**config.mk**
```make
export PLATFORM = ihp-sg13g2
export DESIGN_NAME = if_fetch
export DESIGN_NICKNAME = d
export VERILOG_FILES = /design/src/rtl/if_fetch.sv
export SDC_FILE = /design/constraint.sdc
export NUM_CORES = 1
export LEC_CHECK = 0
export ABC_AREA = 1
export BUFFER_PORTS_ARGS = -buffer_cell sg13g2_buf_2
export CORE_UTILIZATION = 35
export DETAILED_ROUTE_END_ITERATION = 10
export MAX_ROUTING_LAYER = Metal4
export PLACE_DENSITY = 0.69
export SYNTH_ARGS = -nofsm -noshare
export SYNTH_HDL_FRONTEND = slang
export SYNTH_SLANG_ARGS = --single-unit
```
**constraint.sdc**
```tcl
create_clock -name clk -period 2.4 [get_ports clk]
set_input_delay 0.24 -clock clk [delete_from_list [all_inputs] [get_ports clk]]
set_output_delay 0.24 -clock clk [all_outputs]
set_load 0.01 [all_outputs]
```
**src/rtl/if_fetch.sv**
```systemverilog
// Instruction fetch stage: owns the PC and the IF/ID pipeline register.
// Redirects come from EX (branch) or ID (j/jal/jr). A misaligned target halts the stage.
module if_fetch #(
    parameter logic [31:0] RESET_PC = 32'h0000_3000
) (
    input  logic        clk,
    input  logic        rst_n,
    output logic [31:0] imem_addr,
    input  logic [31:0] imem_data,
    input  logic        stall,
    input  logic        br_taken,
    input  logic [31:0] br_target,
    input  logic        jump,
    input  logic        jr,
    input  logic [31:0] jr_target,
    output logic [31:0] id_instr,
    output logic [5:0]  id_opcode,
    output logic [5:0]  id_funct,
    output logic [31:0] id_pc_plus4,
    output logic        id_valid,
    output logic [31:0] fetch_cnt,
    output logic        addr_err
);

    typedef enum logic {
        RUN  = 1'b0,
        HALT = 1'b1
    } state_t;

    state_t      state, state_nx;
    logic [31:0] pc, pc_nx;
    logic [31:0] instr_nx, pc4_nx, cnt_nx;
    logic        valid_nx, err_nx;

    logic        redir, seq;
    logic [31:0] target;
    logic [31:0] pc_plus4;

    assign imem_addr = pc;
    assign id_opcode = id_instr[31:26];
    assign id_funct  = id_instr[5:0];
    assign pc_plus4  = pc + 32'd4;

    always_ff @(posedge clk or negedge rst_n) begin
        if (!rst_n) begin
            state       <= RUN;
            pc          <= RESET_PC;
            id_instr    <= '0;
            id_pc_plus4 <= '0;
            id_valid    <= 1'b0;
            fetch_cnt   <= '0;
            addr_err    <= 1'b0;
        end else begin
            state       <= state_nx;
            pc          <= pc_nx;
            id_instr    <= instr_nx;
            id_pc_plus4 <= pc4_nx;
            id_valid    <= valid_nx;
            fetch_cnt   <= cnt_nx;
            addr_err    <= err_nx;
        end
    end

    // Branch beats stall; a held stall freezes everything, including any pending jump in ID.
    always_comb begin
        redir  = 1'b0;
        seq    = 1'b0;
        target = '0;
        if (state == RUN) begin
            if (br_taken) begin
                redir  = 1'b1;
                target = br_target;
            end else if (!stall) begin
                if (jr && id_valid) begin
                    redir  = 1'b1;
                    target = jr_target;
                end else if (jump && id_valid) begin
                    redir  = 1'b1;
                    target = {id_pc_plus4[31:28], id_instr[25:0], 2'b00};
                end else begin
                    seq = 1'b1;
                end
            end
        end
    end

    always_comb begin
        state_nx = state;
        pc_nx    = pc;
        instr_nx = id_instr;
        pc4_nx   = id_pc_plus4;
        valid_nx = id_valid;
        cnt_nx   = fetch_cnt;
        err_nx   = addr_err;
        if (state == HALT || redir) begin
            instr_nx = '0;
            pc4_nx   = '0;
            valid_nx = 1'b0;
        end
        // A misaligned target leaves the PC where it was and parks the stage until reset.
        if (redir) begin
            if (target[1:0] != 2'b00) begin
                err_nx   = 1'b1;
                state_nx = HALT;
            end else begin
                pc_nx = target;
            end
        end else if (seq) begin
            pc_nx    = pc_plus4;
            instr_nx = imem_data;
            pc4_nx   = pc_plus4;
            valid_nx = 1'b1;
            cnt_nx   = fetch_cnt + 32'd1;
        end
    end

endmodule
```
Word level (Yosys, flattened, before mapping). Index checks and enable logic that the tools add are counted.

Multiply operators: 0. Bitwise operators: 1. Div/mod/pow operators: 0. $lt $le $gt $ge: 0. Equality and inequality tests: 1. $add $sub $neg: 2. Mux-type cells: 27. Shifts and indexed selects: 0. Reductions and logical operators: 8.

Operators by type and width (number): 32-bit two-way mux (14); 32-bit by 1-bit adder with 32-bit output (second input constant) (1); 32-bit by 3-bit adder with 32-bit output (second input constant) (1); 1-bit two-way mux (13); 2-bit AND reduction (3); 2-bit nonzero test (2); 1-bit logical AND (2); 2-bit != test (second input constant) (1); 1-bit logical OR (1); 1-bit inverter (1).

Memories: 0. RAM bits: 0. Flip-flop bits (word level): 130. Latch bits: 0. Memory bits (read-only): 0.

Longest topological paths before layout. Gate-level depths: netlist of the first run.

Depth in word-level cells: 10. Depth in mapped cells: 17. Depth with buffers taken out: 17.

Least setup slack after synthesis of the first run. OpenSTA, ideal clock, no wires.

Path type: register to register. From: reg pc[2], in the netlist imem_addr[2]. To: reg pc[30], in the netlist imem_addr[30]. Cell stages (with the launch flop): 17. Slack: -115 ps. Arrival: 2392 ps. Buffers on the path: 1. Required time: 2277 ps. Clock period less this slack: 2515 ps. Path through: dfrbpq_1 buf_8 nand3_1 nor3_2 nand4_1 nor3_2 nand4_1 nor3_2 nand4_1 nor2_2 nand4_1 nor3_2 nand2_2 nor2_2 xor2_1 nand2_1 a21oi_1.

Cells in the longest elaborated chain, start to end: 3.

Ends and longest elaborated chain: start: declaration (RTL line 31) `logic [31:0] pc, pc_nx;`; start signal: assignment (RTL line 55) `pc <= pc_nx;`; 32-bit by 3-bit adder with 32-bit output (RTL line 42) `assign pc_plus4 = pc + 32'd4;`; 32-bit two-way mux (RTL line 108) `end else if (seq) begin`; 32-bit two-way mux (RTL line 101) `if (redir) begin`.

No other way between the ends. The select of a mux whose other input is x is not followed. A chain may end at the register's enable or synchronous reset.

Worst setup path after layout of the first run.
From: reg pc[3], in the netlist imem_addr[3]. To: reg pc[30], in the netlist imem_addr[30].

Same word-level chain as after synthesis.

==> qor.csv, run 1 <==
metric,value,unit
most frequent cells in the layout,"buf_2 (247), dfrbpq_1 (127), nand2_1 (121), inv_1 (112), o21ai_1 (86)",
simple-gate share of the synthesized area,0.195,
power share of the clock group,0.473,
H-tree level count,5,
wl on Metal2,16.2,mm
total track usage,0.126,
Overflow after GRT,0,
CP endpoint kind,flop,
"most common cell after layout, fill and taps aside",buf_2,
internal power,0.00498,W
worst r2r src,imem_addr[3]$_DFFE_PN0P_,
residual DRC count,0,
fraction of the mapped netlist area in compound gates,0.114,
Layout Skew,0.0123,ns
failing checks,max-fanout violations,
Synth top area share,0.547,
minimum clock period,2.31,ns
Reg-to-Reg End,imem_addr[30]$_DFFE_PN0P_,
Ys Warns,1,
Post-synth top flop,dfrbpq_1,
leakage power,1140,nW
Vias,6112,
Worst Max-Slew Pin Slew,0.424,ns
TritonCTS clock tree,built,
vias in the first global route,6416,
Final Cycle Share,0.964,
Num CTS Buffers,49,
fin. max-slew vios,0,
WL per Instance,30.2,um
unrepaired setup endpoints after global routing,true,
Worst Hold Class,in -> reg,
Post-DP HPWL,26.2,mm
largest net degree at the start of global routing,17,
crit-path max cell delay,0.20,ns
crit-path cells,"nand3_1, nor3_2, nand4_1, buf_4, nor3_2, nand4_1, nor3_2, nand4_1, nor2_2, nand4_1, buf_2, nor3_2, nand2_2, nor2_2, xor2_1, nand2_2, a21oi_2",
Gate power share,0.031,
post-synthesis xor/xnor area fraction,0.0561,
Synth area leader,dfrbpq_1,
storage element area,6370,um^2
Slew HR,0.831,
Clock Latency Late Sink,0.37,ns
R2R Setup Slk,0.09,ns
Row Count,47,
sw frac,0.155,
setup slack after layout,0.0872,ns
"antenna viol nets, final",0,
Seq pwr share,0.496,
Synth Net Count,841,
tap cells,0,
Detail Route Metal4 WL,1.20,mm
final net count,1178,
VDD IR max,13.3,mV
setup TNS,0,ns
WP data arrival,2.55,ns
GPL Wtd Cong,0.708,
Ports,244,
die width,217,um
final setup fails,0,
Final Hold Viols,0,
first-pass GRT wire length,47.6,mm
largest cells by area after synthesis,"dfrbpq_1 (55%), nand2_1 (7.6%), o21ai_1 (6.7%)",
synth unique cells,28,
CP max-delay cell,dfrbpq_2,
largest family of logic cells by synthesized area,simple AND/OR/NAND/NOR gates,
sw power,0.000918,W
WL final,32.5,mm
crit path buf inv count,2,
Pwr per Cell Area,376,nW/um^2
chip height,217,um
vias per cell,5.68,
multi-input logic area,4340,um^2
WL Metal3,15.1,mm
CP Data Required Time,2.64,ns
synthesized area,11600,um^2
max-fanout violation count,1,
CTS Buffer Depth,3,
Core Region,32300,um^2
die area,47200,um^2
status,"complete, but fails checks",
HP Start,imem_data[6],
worst reg2reg path depth,17,
Clock Sinks,130,
Hold Path Depth,3,
IO Port Bufs,243,
synthesized area per cell,15.7,um^2
CTS root buf,buf_8,
Layout area overhead,35.1,%
Crit path max-delay family,simple AND/OR/NAND/NOR gates,
fraction of final layout cells sized beyond drive strength 1,0.294,
Worst Hold End,id_instr[6]$_DFF_PN0_,
post-synthesis mux area share,0.00483,
CP max FO,4,
Cells after Synth,739,
sequential share of the synthesized area,0.547,
max_cap viols,0,
antenna violations before repair,0,
Synth Register Bits,130,
final-layout fill cell count,1926,
Starting DRT DRC Count,342,
initial core utilization,0.360,
drt pass-1 iters,4,
Critical Path Source Type,flop,
critical path class,reg -> reg,
Placement Setup Slack,-0.0561,ns
"Clk pin slew, worst setup/hold paths",0.02,ns
achievable frequency,432,MHz
Antenna Cells,0,
per-stage QoR:
step | power (W) | utilization | cells | hold slack (ns) | cell area, um^2
CTS | 0.00593 | 0.481 | 1064 | 0.0139 | 15600
finish | 0.00590 | 0.486 | 1077 | 0.0425 | 15700
global placement | 0.00313 | 0.434 | 1011 | 0.265 | 14000
detailed placement | 0.00313 | 0.434 | 1011 | 0.272 | 14000
floorplan | 0.00301 | - | 739 | 0.281 | 11600
global route | 0.00607 | 0.486 | 1077 | 0.00372 | 15700
worst reg2reg max path, stage by stage, from the launching register on:
cell and delay (ns):
dfrbpq_2 0.20, nand3_1 0.13, nor3_2 0.10, nand4_1 0.12
buf_4 0.11, nor3_2 0.14, nand4_1 0.18, nor3_2 0.12
nand4_1 0.16, nor2_2 0.12, nand4_1 0.10, buf_2 0.11
nor3_2 0.12, nand2_2 0.10, nor2_2 0.06, xor2_1 0.15
nand2_2 0.08, a21oi_2 0.07
metal layers:
metal	vias to the layer above	part of all wire	GRT usage
Metal3	161	0.47	0.150
Metal4	0	0.037	0.00549
Metal2	2786	0.50	0.215
Metal5	-	0	-
Metal1	3165	-	-
cells in the mapped netlist, types with 7 or more instances:
| cell | instances |
|---|---|
| nor3_1 | 7 |
| nand4_1 | 14 |
| inv_1 | 110 |
| a221oi_1 | 11 |
| a21oi_1 | 23 |
| buf_1 | 41 |
| nand3_1 | 20 |
| nor2b_1 | 44 |
| dfrbpq_1 | 130 |
| xnor2_1 | 30 |
| nand2_1 | 122 |
| a22oi_1 | 15 |
| nor2_1 | 33 |
| o21ai_1 | 86 |
| xor2_1 | 15 |
| nor4_1 | 14 |
logic make-up (layout without fill, tap and decap cells):
family	count (synthesis)	in the layout
buf+inv	155	493
simple gates	270	270
flops	130	130
mux	3	3
compound gates	136	136
xor+xnor	45	45
how the worst max path moves through the flow:
| stage | from | end | slack, ns | depth (start not counted) |
|---|---|---|---|---|
| after global placement | imem_addr[3]$_DFFE_PN0P_ | imem_addr[30]$_DFFE_PN0P_ | 0.08 | 15 |
| after global routing | imem_addr[3]$_DFFE_PN0P_ | imem_addr[31]$_DFFE_PN0P_ | -0.10 | 16 |
| after floorplan | imem_addr[2]$_DFFE_PN0P_ | imem_addr[30]$_DFFE_PN0P_ | -0.09 | 16 |
| after CTS | imem_addr[3]$_DFFE_PN0P_ | imem_addr[30]$_DFFE_PN0P_ | 0.02 | 16 |
| after detailed placement | imem_addr[3]$_DFFE_PN0P_ | imem_addr[30]$_DFFE_PN0P_ | -0.06 | 15 |
| final | imem_addr[3]$_DFFE_PN0P_ | imem_addr[30]$_DFFE_PN0P_ | 0.09 | 17 |
flip-flops by register name, summed over array words and instances (netlist names):
signal,flops
fetch_cnt,32
id_instr,32
id_pc_plus4,32
imem_addr,32
id_valid,1
state,1
power by group through the flow:
stage,logic (W),clock network [W],registers [W]
final,0.000181,0.00279,0.00293
after detailed placement,0.000178,0,0.00295
after global placement,0.000174,0,0.00295
after floorplan,0.0000556,0,0.00295
after global routing,0.000198,0.00294,0.00293
after CTS,0.000179,0.00282,0.00293
final cells by class:
cell class | instances | area share
Multi-Input combinational cell | 454 | 0.276
Timing Repair Buffer | 331 | 0.183
Sequential cell | 130 | 0.406
Clock inverter | 2 | 0.000693
Clock buffer | 50 | 0.0962
Inverter | 110 | 0.0381
repair_timing:
action,in CTS,in global routing
hold endpoints to repair,0,2
gates resized for setup,0,9
endpoints found under the setup margin,4,17
setup buffers,1,11
hold buffers,0,2
pin swaps,0,5
No activity file was read; power rests on OpenSTA's default activity.
==> run 2: changes to the inputs <==
Settings changed: CELL_PAD_IN_SITES_DETAIL_PLACEMENT set to 1, CELL_PAD_IN_SITES_GLOBAL_PLACEMENT set to 2, CORE_UTILIZATION 35 to 29, GPL_TIMING_DRIVEN set to 0, PLACE_DENSITY 0.69 to 0.87.
==> qor.csv, run 2 (synthesis results as in run 1) <==
metric,value,unit
internal power,0.00499,W
Area after DPL,14200,um^2
achievable frequency,428,MHz
WL final,40.7,mm
CP Data Required Time,2.63,ns
Slew HR,0.808,
Final Cycle Share,0.974,
CP max-delay cell,dfrbpq_2,
Worst path most repeated cell,nor3_2,
wl on Metal2,21.0,mm
Layout area overhead,41.1,%
WL per Instance,35.0,um
largest net degree at the start of global routing,17,
CP max FO,3,
Max Used Layer,Metal4,
status,"complete, but fails checks",
Ports,244,
die area,55400,um^2
tap cells,0,
worst reg2reg path depth,17,
H-tree level count,5,
initial core utilization,0.296,
antenna violations before repair,0,
final net count,1263,
total track usage,0.134,
Pwr per Cell Area,363,nW/um^2
fin. max-slew vios,0,
Layout Skew,0.0150,ns
VDD IR max,5.34,mV
Gate power share,0.032,
drt pass-1 iters,5,
minimum clock period,2.34,ns
fraction of final layout cells sized beyond drive strength 1,0.287,
residual DRC count,0,
R2R Setup Slk,0.06,ns
Worst Hold Class,in -> reg,
Core Region,39200,um^2
critical path class,reg -> reg,
crit-path cells,"nand3_1, buf_2, nor3_2, nand4_1, buf_2, nor3_2, nand4_1, nor3_2, nand4_1, buf_2, nor3_2, nand4_1, nor3_2, buf_1, xnor2_1, nand2_1, a22oi_1",
Post-DP HPWL,31.5,mm
failing checks,max-fanout violations,
Antenna Cells,0,
Detail Route Metal4 WL,1.21,mm
worst r2r src,imem_addr[3]$_DFFE_PN0P_,
Vias,6584,
design area,16400,um^2
"most common cell after layout, fill and taps aside",buf_2,
CTS root buf,buf_8,
vias per cell,5.67,
Hold Path Depth,3,
setup TNS,0,ns
multi-input logic area,4380,um^2
Reg-to-Reg End,imem_addr[29]$_DFFE_PN0P_,
Critical Path Source Type,flop,
CP endpoint kind,flop,
crit-path max cell delay,0.19,ns
power share of the clock group,0.476,
max-fanout violation count,1,
hold_ws,0.0392,ns
Row Count,52,
max_cap viols,0,
sw power,0.000967,W
HP Start,imem_data[5],
"Clk pin slew, worst setup/hold paths",0.03,ns
Clock Sinks,130,
final-layout fill cell count,2848,
sw frac,0.162,
Worst Max-Slew Pin Slew,0.480,ns
leakage power,1420,nW
die width,235,um
most frequent cells in the layout,"buf_2 (254), buf_1 (158), dfrbpq_1 (127), nand2_1 (117), inv_1 (111)",
Num CTS Buffers,49,
Worst Hold End,id_instr[5]$_DFF_PN0_,
Overflow after GRT,0,
TritonCTS clock tree,built,
WL Metal3,18.5,mm
first-pass GRT wire length,58.4,mm
Starting DRT DRC Count,428,
unrepaired setup endpoints after global routing,true,
chip height,235,um
final setup fails,0,
vias in the first global route,7192,
"antenna viol nets, final",0,
CTS Buffer Depth,3,
Seq pwr share,0.492,
storage element area,6370,um^2
IO Port Bufs,243,
Final Hold Viols,0,
WP data arrival,2.57,ns
Clock Latency Late Sink,0.38,ns
GPL Wtd Cong,0.710,
## run 2: changes by cell type in the layout (fill, tap and decap cells not counted), sizes merged
cell	delta
buf	+84
dlygate4sd3	+1
## run 2: metrics by stage
| step | setup WS (ns) | utilization | total power [W] | cells |
|---|---|---|---|---|
| 5_1_grt | -0.103 | 0.418 | 0.00612 | 1162 |
| 4_1_cts | -0.0107 | 0.415 | 0.00599 | 1159 |
| 3_5_place_dp | -0.868 | 0.362 | 0.00314 | 1032 |
| 2_1_floorplan | -0.0858 | - | 0.00301 | 739 |
| 3_3_place_gp | -0.753 | 0.353 | 0.00313 | 982 |
| 6_report | 0.0614 | 0.418 | 0.00596 | 1162 |
## run 2: power groups by stage
stage	Clock, W	Sequential, W	Combinational, W
3_5_place_dp	0	0.00295	0.000188
4_1_cts	0.00287	0.00293	0.000190
3_3_place_gp	0	0.00296	0.000175
6_report	0.00284	0.00293	0.000193
5_1_grt	0.00298	0.00293	0.000212
2_1_floorplan	0	0.00295	0.0000556
## run 2: repair_timing
item	4_1_cts	5_1_grt
resized for setup	8	14
hold buffers	0	3
hold endpoints to repair	0	3
pin swaps	17	26
endpoints found under the setup margin	35	49
setup buffers	77	20
## run 2: worst max-delay path by stage
stage	slack, ns	cells past startpoint	startpoint	endpoint
after CTS	-0.01	16	imem_addr[2]$_DFFE_PN0P_	imem_addr[31]$_DFFE_PN0P_
after floorplan	-0.09	16	imem_addr[2]$_DFFE_PN0P_	imem_addr[30]$_DFFE_PN0P_
after global routing	-0.10	18	imem_addr[3]$_DFFE_PN0P_	imem_addr[27]$_DFFE_PN0P_
after global placement	-0.75	16	imem_addr[2]$_DFFE_PN0P_	id_pc_plus4[30]$_DFF_PN0_
after detailed placement	-0.87	15	imem_addr[2]$_DFFE_PN0P_	imem_addr[31]$_DFFE_PN0P_
final	0.06	17	imem_addr[3]$_DFFE_PN0P_	imem_addr[29]$_DFFE_PN0P_
## run 2: area by class of cell
| class | instances | share of cell area |
|---|---|---|
| multi-input cells | 454 | 0.267 |
| repair buffers | 372 | 0.195 |
| flip-flops and latches | 130 | 0.388 |
| inverters | 110 | 0.0366 |
| plain buffers | 44 | 0.0207 |
| clock buffers | 50 | 0.0921 |
| clock inverters | 2 | 0.000663 |
## run 2: layer usage
metal / up-vias / GRT usage
Metal1: 3339 / -
Metal2: 3123 / 0.234
Metal3: 122 / 0.157
Metal4: 0 / 0.00339
Metal5: - / -
## run 2: worst max-delay path, delay by kind of cell (launching register included)
| kind | cells | cell delay, ns |
|---|---|---|
| and+or+nand+nor | 11 | 1.36 |
| xor gates and xnor gates | 1 | 0.10 |
| buffers and inverters | 4 | 0.47 |
| AOI/OAI and AO/OA | 1 | 0.08 |
| DFF | 1 | 0.19 |
==> run 3: changes to the inputs <==
Settings changed: CORE_ASPECT_RATIO set to 2.
==> qor.csv, run 3 (synthesis results as in run 1) <==
metric,value,unit
status,"complete, but fails checks",
failing checks,max-fanout violations,
max-fanout violation count,1,
H-tree level count,5,
storage element area,6370,um^2
minimum clock period,2.36,ns
leakage power,1410,nW
CTS Buffer Depth,3,
chip height,318,um
WP data arrival,2.52,ns
Layout Skew,0.0194,ns
Worst Hold Class,in -> reg,
Final Hold Viols,0,
Slew HR,0.882,
tap cells,0,
"most common cell after layout, fill and taps aside",buf_2,
Worst Max-Slew Pin Slew,0.297,ns
fin. max-slew vios,0,
largest net degree at the start of global routing,17,
Antenna Cells,0,
Tot Pwr,0.00709,W
Pwr per Cell Area,414,nW/um^2
critical path class,reg -> reg,
final setup fails,0,
R2R Setup Slk,0.04,ns
drt pass-1 iters,5,
CP max FO,3,
final-layout fill cell count,2824,
# hold bufs at CTS,0,
CP endpoint kind,flop,
TritonCTS clock tree,built,
Core Region,39500,um^2
Post-DP HPWL,32.2,mm
Vias,6670,
multi-input logic area,4400,um^2
IO Port Bufs,243,
first-pass GRT wire length,57.8,mm
worst reg2reg path depth,20,
die width,177,um
most frequent cells in the layout,"buf_2 (252), buf_1 (157), dfrbpq_1 (127), nand2_1 (116), inv_1 (111)",
Clock Latency Late Sink,0.30,ns
WL per Instance,34.9,um
fraction of final layout cells sized beyond drive strength 1,0.292,
VDD IR max,7.38,mV
Hold Path Depth,3,
setup slack after layout,0.0442,ns
Ports,244,
achievable frequency,424,MHz
Layout area overhead,47.1,%
Clock Sinks,130,
final net count,1260,
Row Count,74,
Overflow after GRT,0,
WL final,40.5,mm
Critical Path Source Type,flop,
die area,56200,um^2
GPL Wtd Cong,0.686,
Starting DRT DRC Count,386,
Placement Setup Slack,-0.939,ns
CTS root buf,buf_16,
"Clk pin slew, worst setup/hold paths",0.02,ns
residual DRC count,0,
Final Cycle Share,0.982,
max_cap viols,0,
vias in the first global route,7278,
total track usage,0.133,
CP Data Required Time,2.56,ns
vias per cell,5.75,
unrepaired setup endpoints after global routing,true,
Num CTS Buffers,49,
initial core utilization,0.295,
"antenna viol nets, final",0,
antenna violations before repair,0,
run 3: cell types whose count changed in the layout (fill, tap and decap cells not counted):
cell | previous run | this run
nor2_2 | 2 | 3
nand2b_1 | 4 | 3
nor3_1 | 5 | 4
nand2_2 | 6 | 7
nor3_2 | 7 | 8
nor2_1 | 33 | 32
buf_4 | 0 | 4
buf_2 | 254 | 252
nand2_1 | 117 | 116
buf_8 | 35 | 1
dlygate4sd3_1 | 3 | 0
nand2b_2 | 1 | 2
buf_1 | 158 | 157
buf_16 | 16 | 49
run 3: what timing repair did:
item,4_1_cts,5_1_grt
setup buffers,79,22
pin swaps,15,24
gates resized for setup,8,18
setup endpoints to repair,43,52
run 3: metrics by stage:
step	area, um^2	cells	TNS [ns]	hold slack (ns)	utilization
final	17100	1159	0	0.115	0.434
after detailed placement	14200	1034	-18.81	0.269	0.360
after CTS	17100	1164	-0.0383	0.0789	0.432
after global routing	17100	1159	-1.02	0.0315	0.434
after global placement	13800	982	-16.32	0.268	0.351
after floorplan	11600	739	-0.337	0.281	-
run 3: final timing paths:
path / startpoint / to
worst max-delay path: imem_addr[4]$_DFFE_PN0P_ / id_pc_plus4[31]$_DFF_PN0_
worst min-delay path: imem_data[2] / id_instr[2]$_DFF_PN0_
worst max register to register: imem_addr[4]$_DFFE_PN0P_ / id_pc_plus4[31]$_DFF_PN0_
worst min register to register: fetch_cnt[31]$_DFFE_PN0P_ / fetch_cnt[31]$_DFFE_PN0P_
max in group asynchronous: rst_n / fetch_cnt[2]$_DFFE_PN0P_
min in group asynchronous: rst_n / id_instr[19]$_DFF_PN0_
run 3: worst max-delay path, stage by stage, from the launching register on:
cell      delay, ns
dfrbpq_2       0.19
nand3_1        0.09
buf_4          0.10
nor3_2         0.09
nand4_1        0.11
buf_4          0.11
nor3_2         0.10
nand4_1        0.11
buf_2          0.11
nor3_2         0.08
nand4_1        0.12
buf_4          0.12
nor3_2         0.13
nand4_1        0.12
buf_2          0.12
nor3_2         0.15
nand3_1        0.13
nand2b_2       0.05
buf_1          0.07
nand3_1        0.07
o21ai_1        0.05
run 3: report_power, final:
| part | total, W | switching, W | internal [W] |
|---|---|---|---|
| logic | 0.000189 | 0.0000965 | 0.0000926 |
| clock network | 0.00396 | 0.00100 | 0.00296 |
| registers | 0.00293 | 0.0000155 | 0.00292 |
run 3: metal layers:
metal   vias up  global-route usage  wire length (um)
Metal2     3201               0.262             23100
Metal5        -                   -                 0
Metal3      145               0.133             15800
Metal4        0             0.00486              1540
Metal1     3324                   -                 -
run 3: area by class of cell:
class                      count  share of cell area
timing repair buffer         369               0.185
inverter                     110              0.0351
multi-input combinational    454               0.257
clock inverter                 2            0.000636
clock buffer                  50               0.130
sequential                   130               0.372
buffer                        44              0.0198
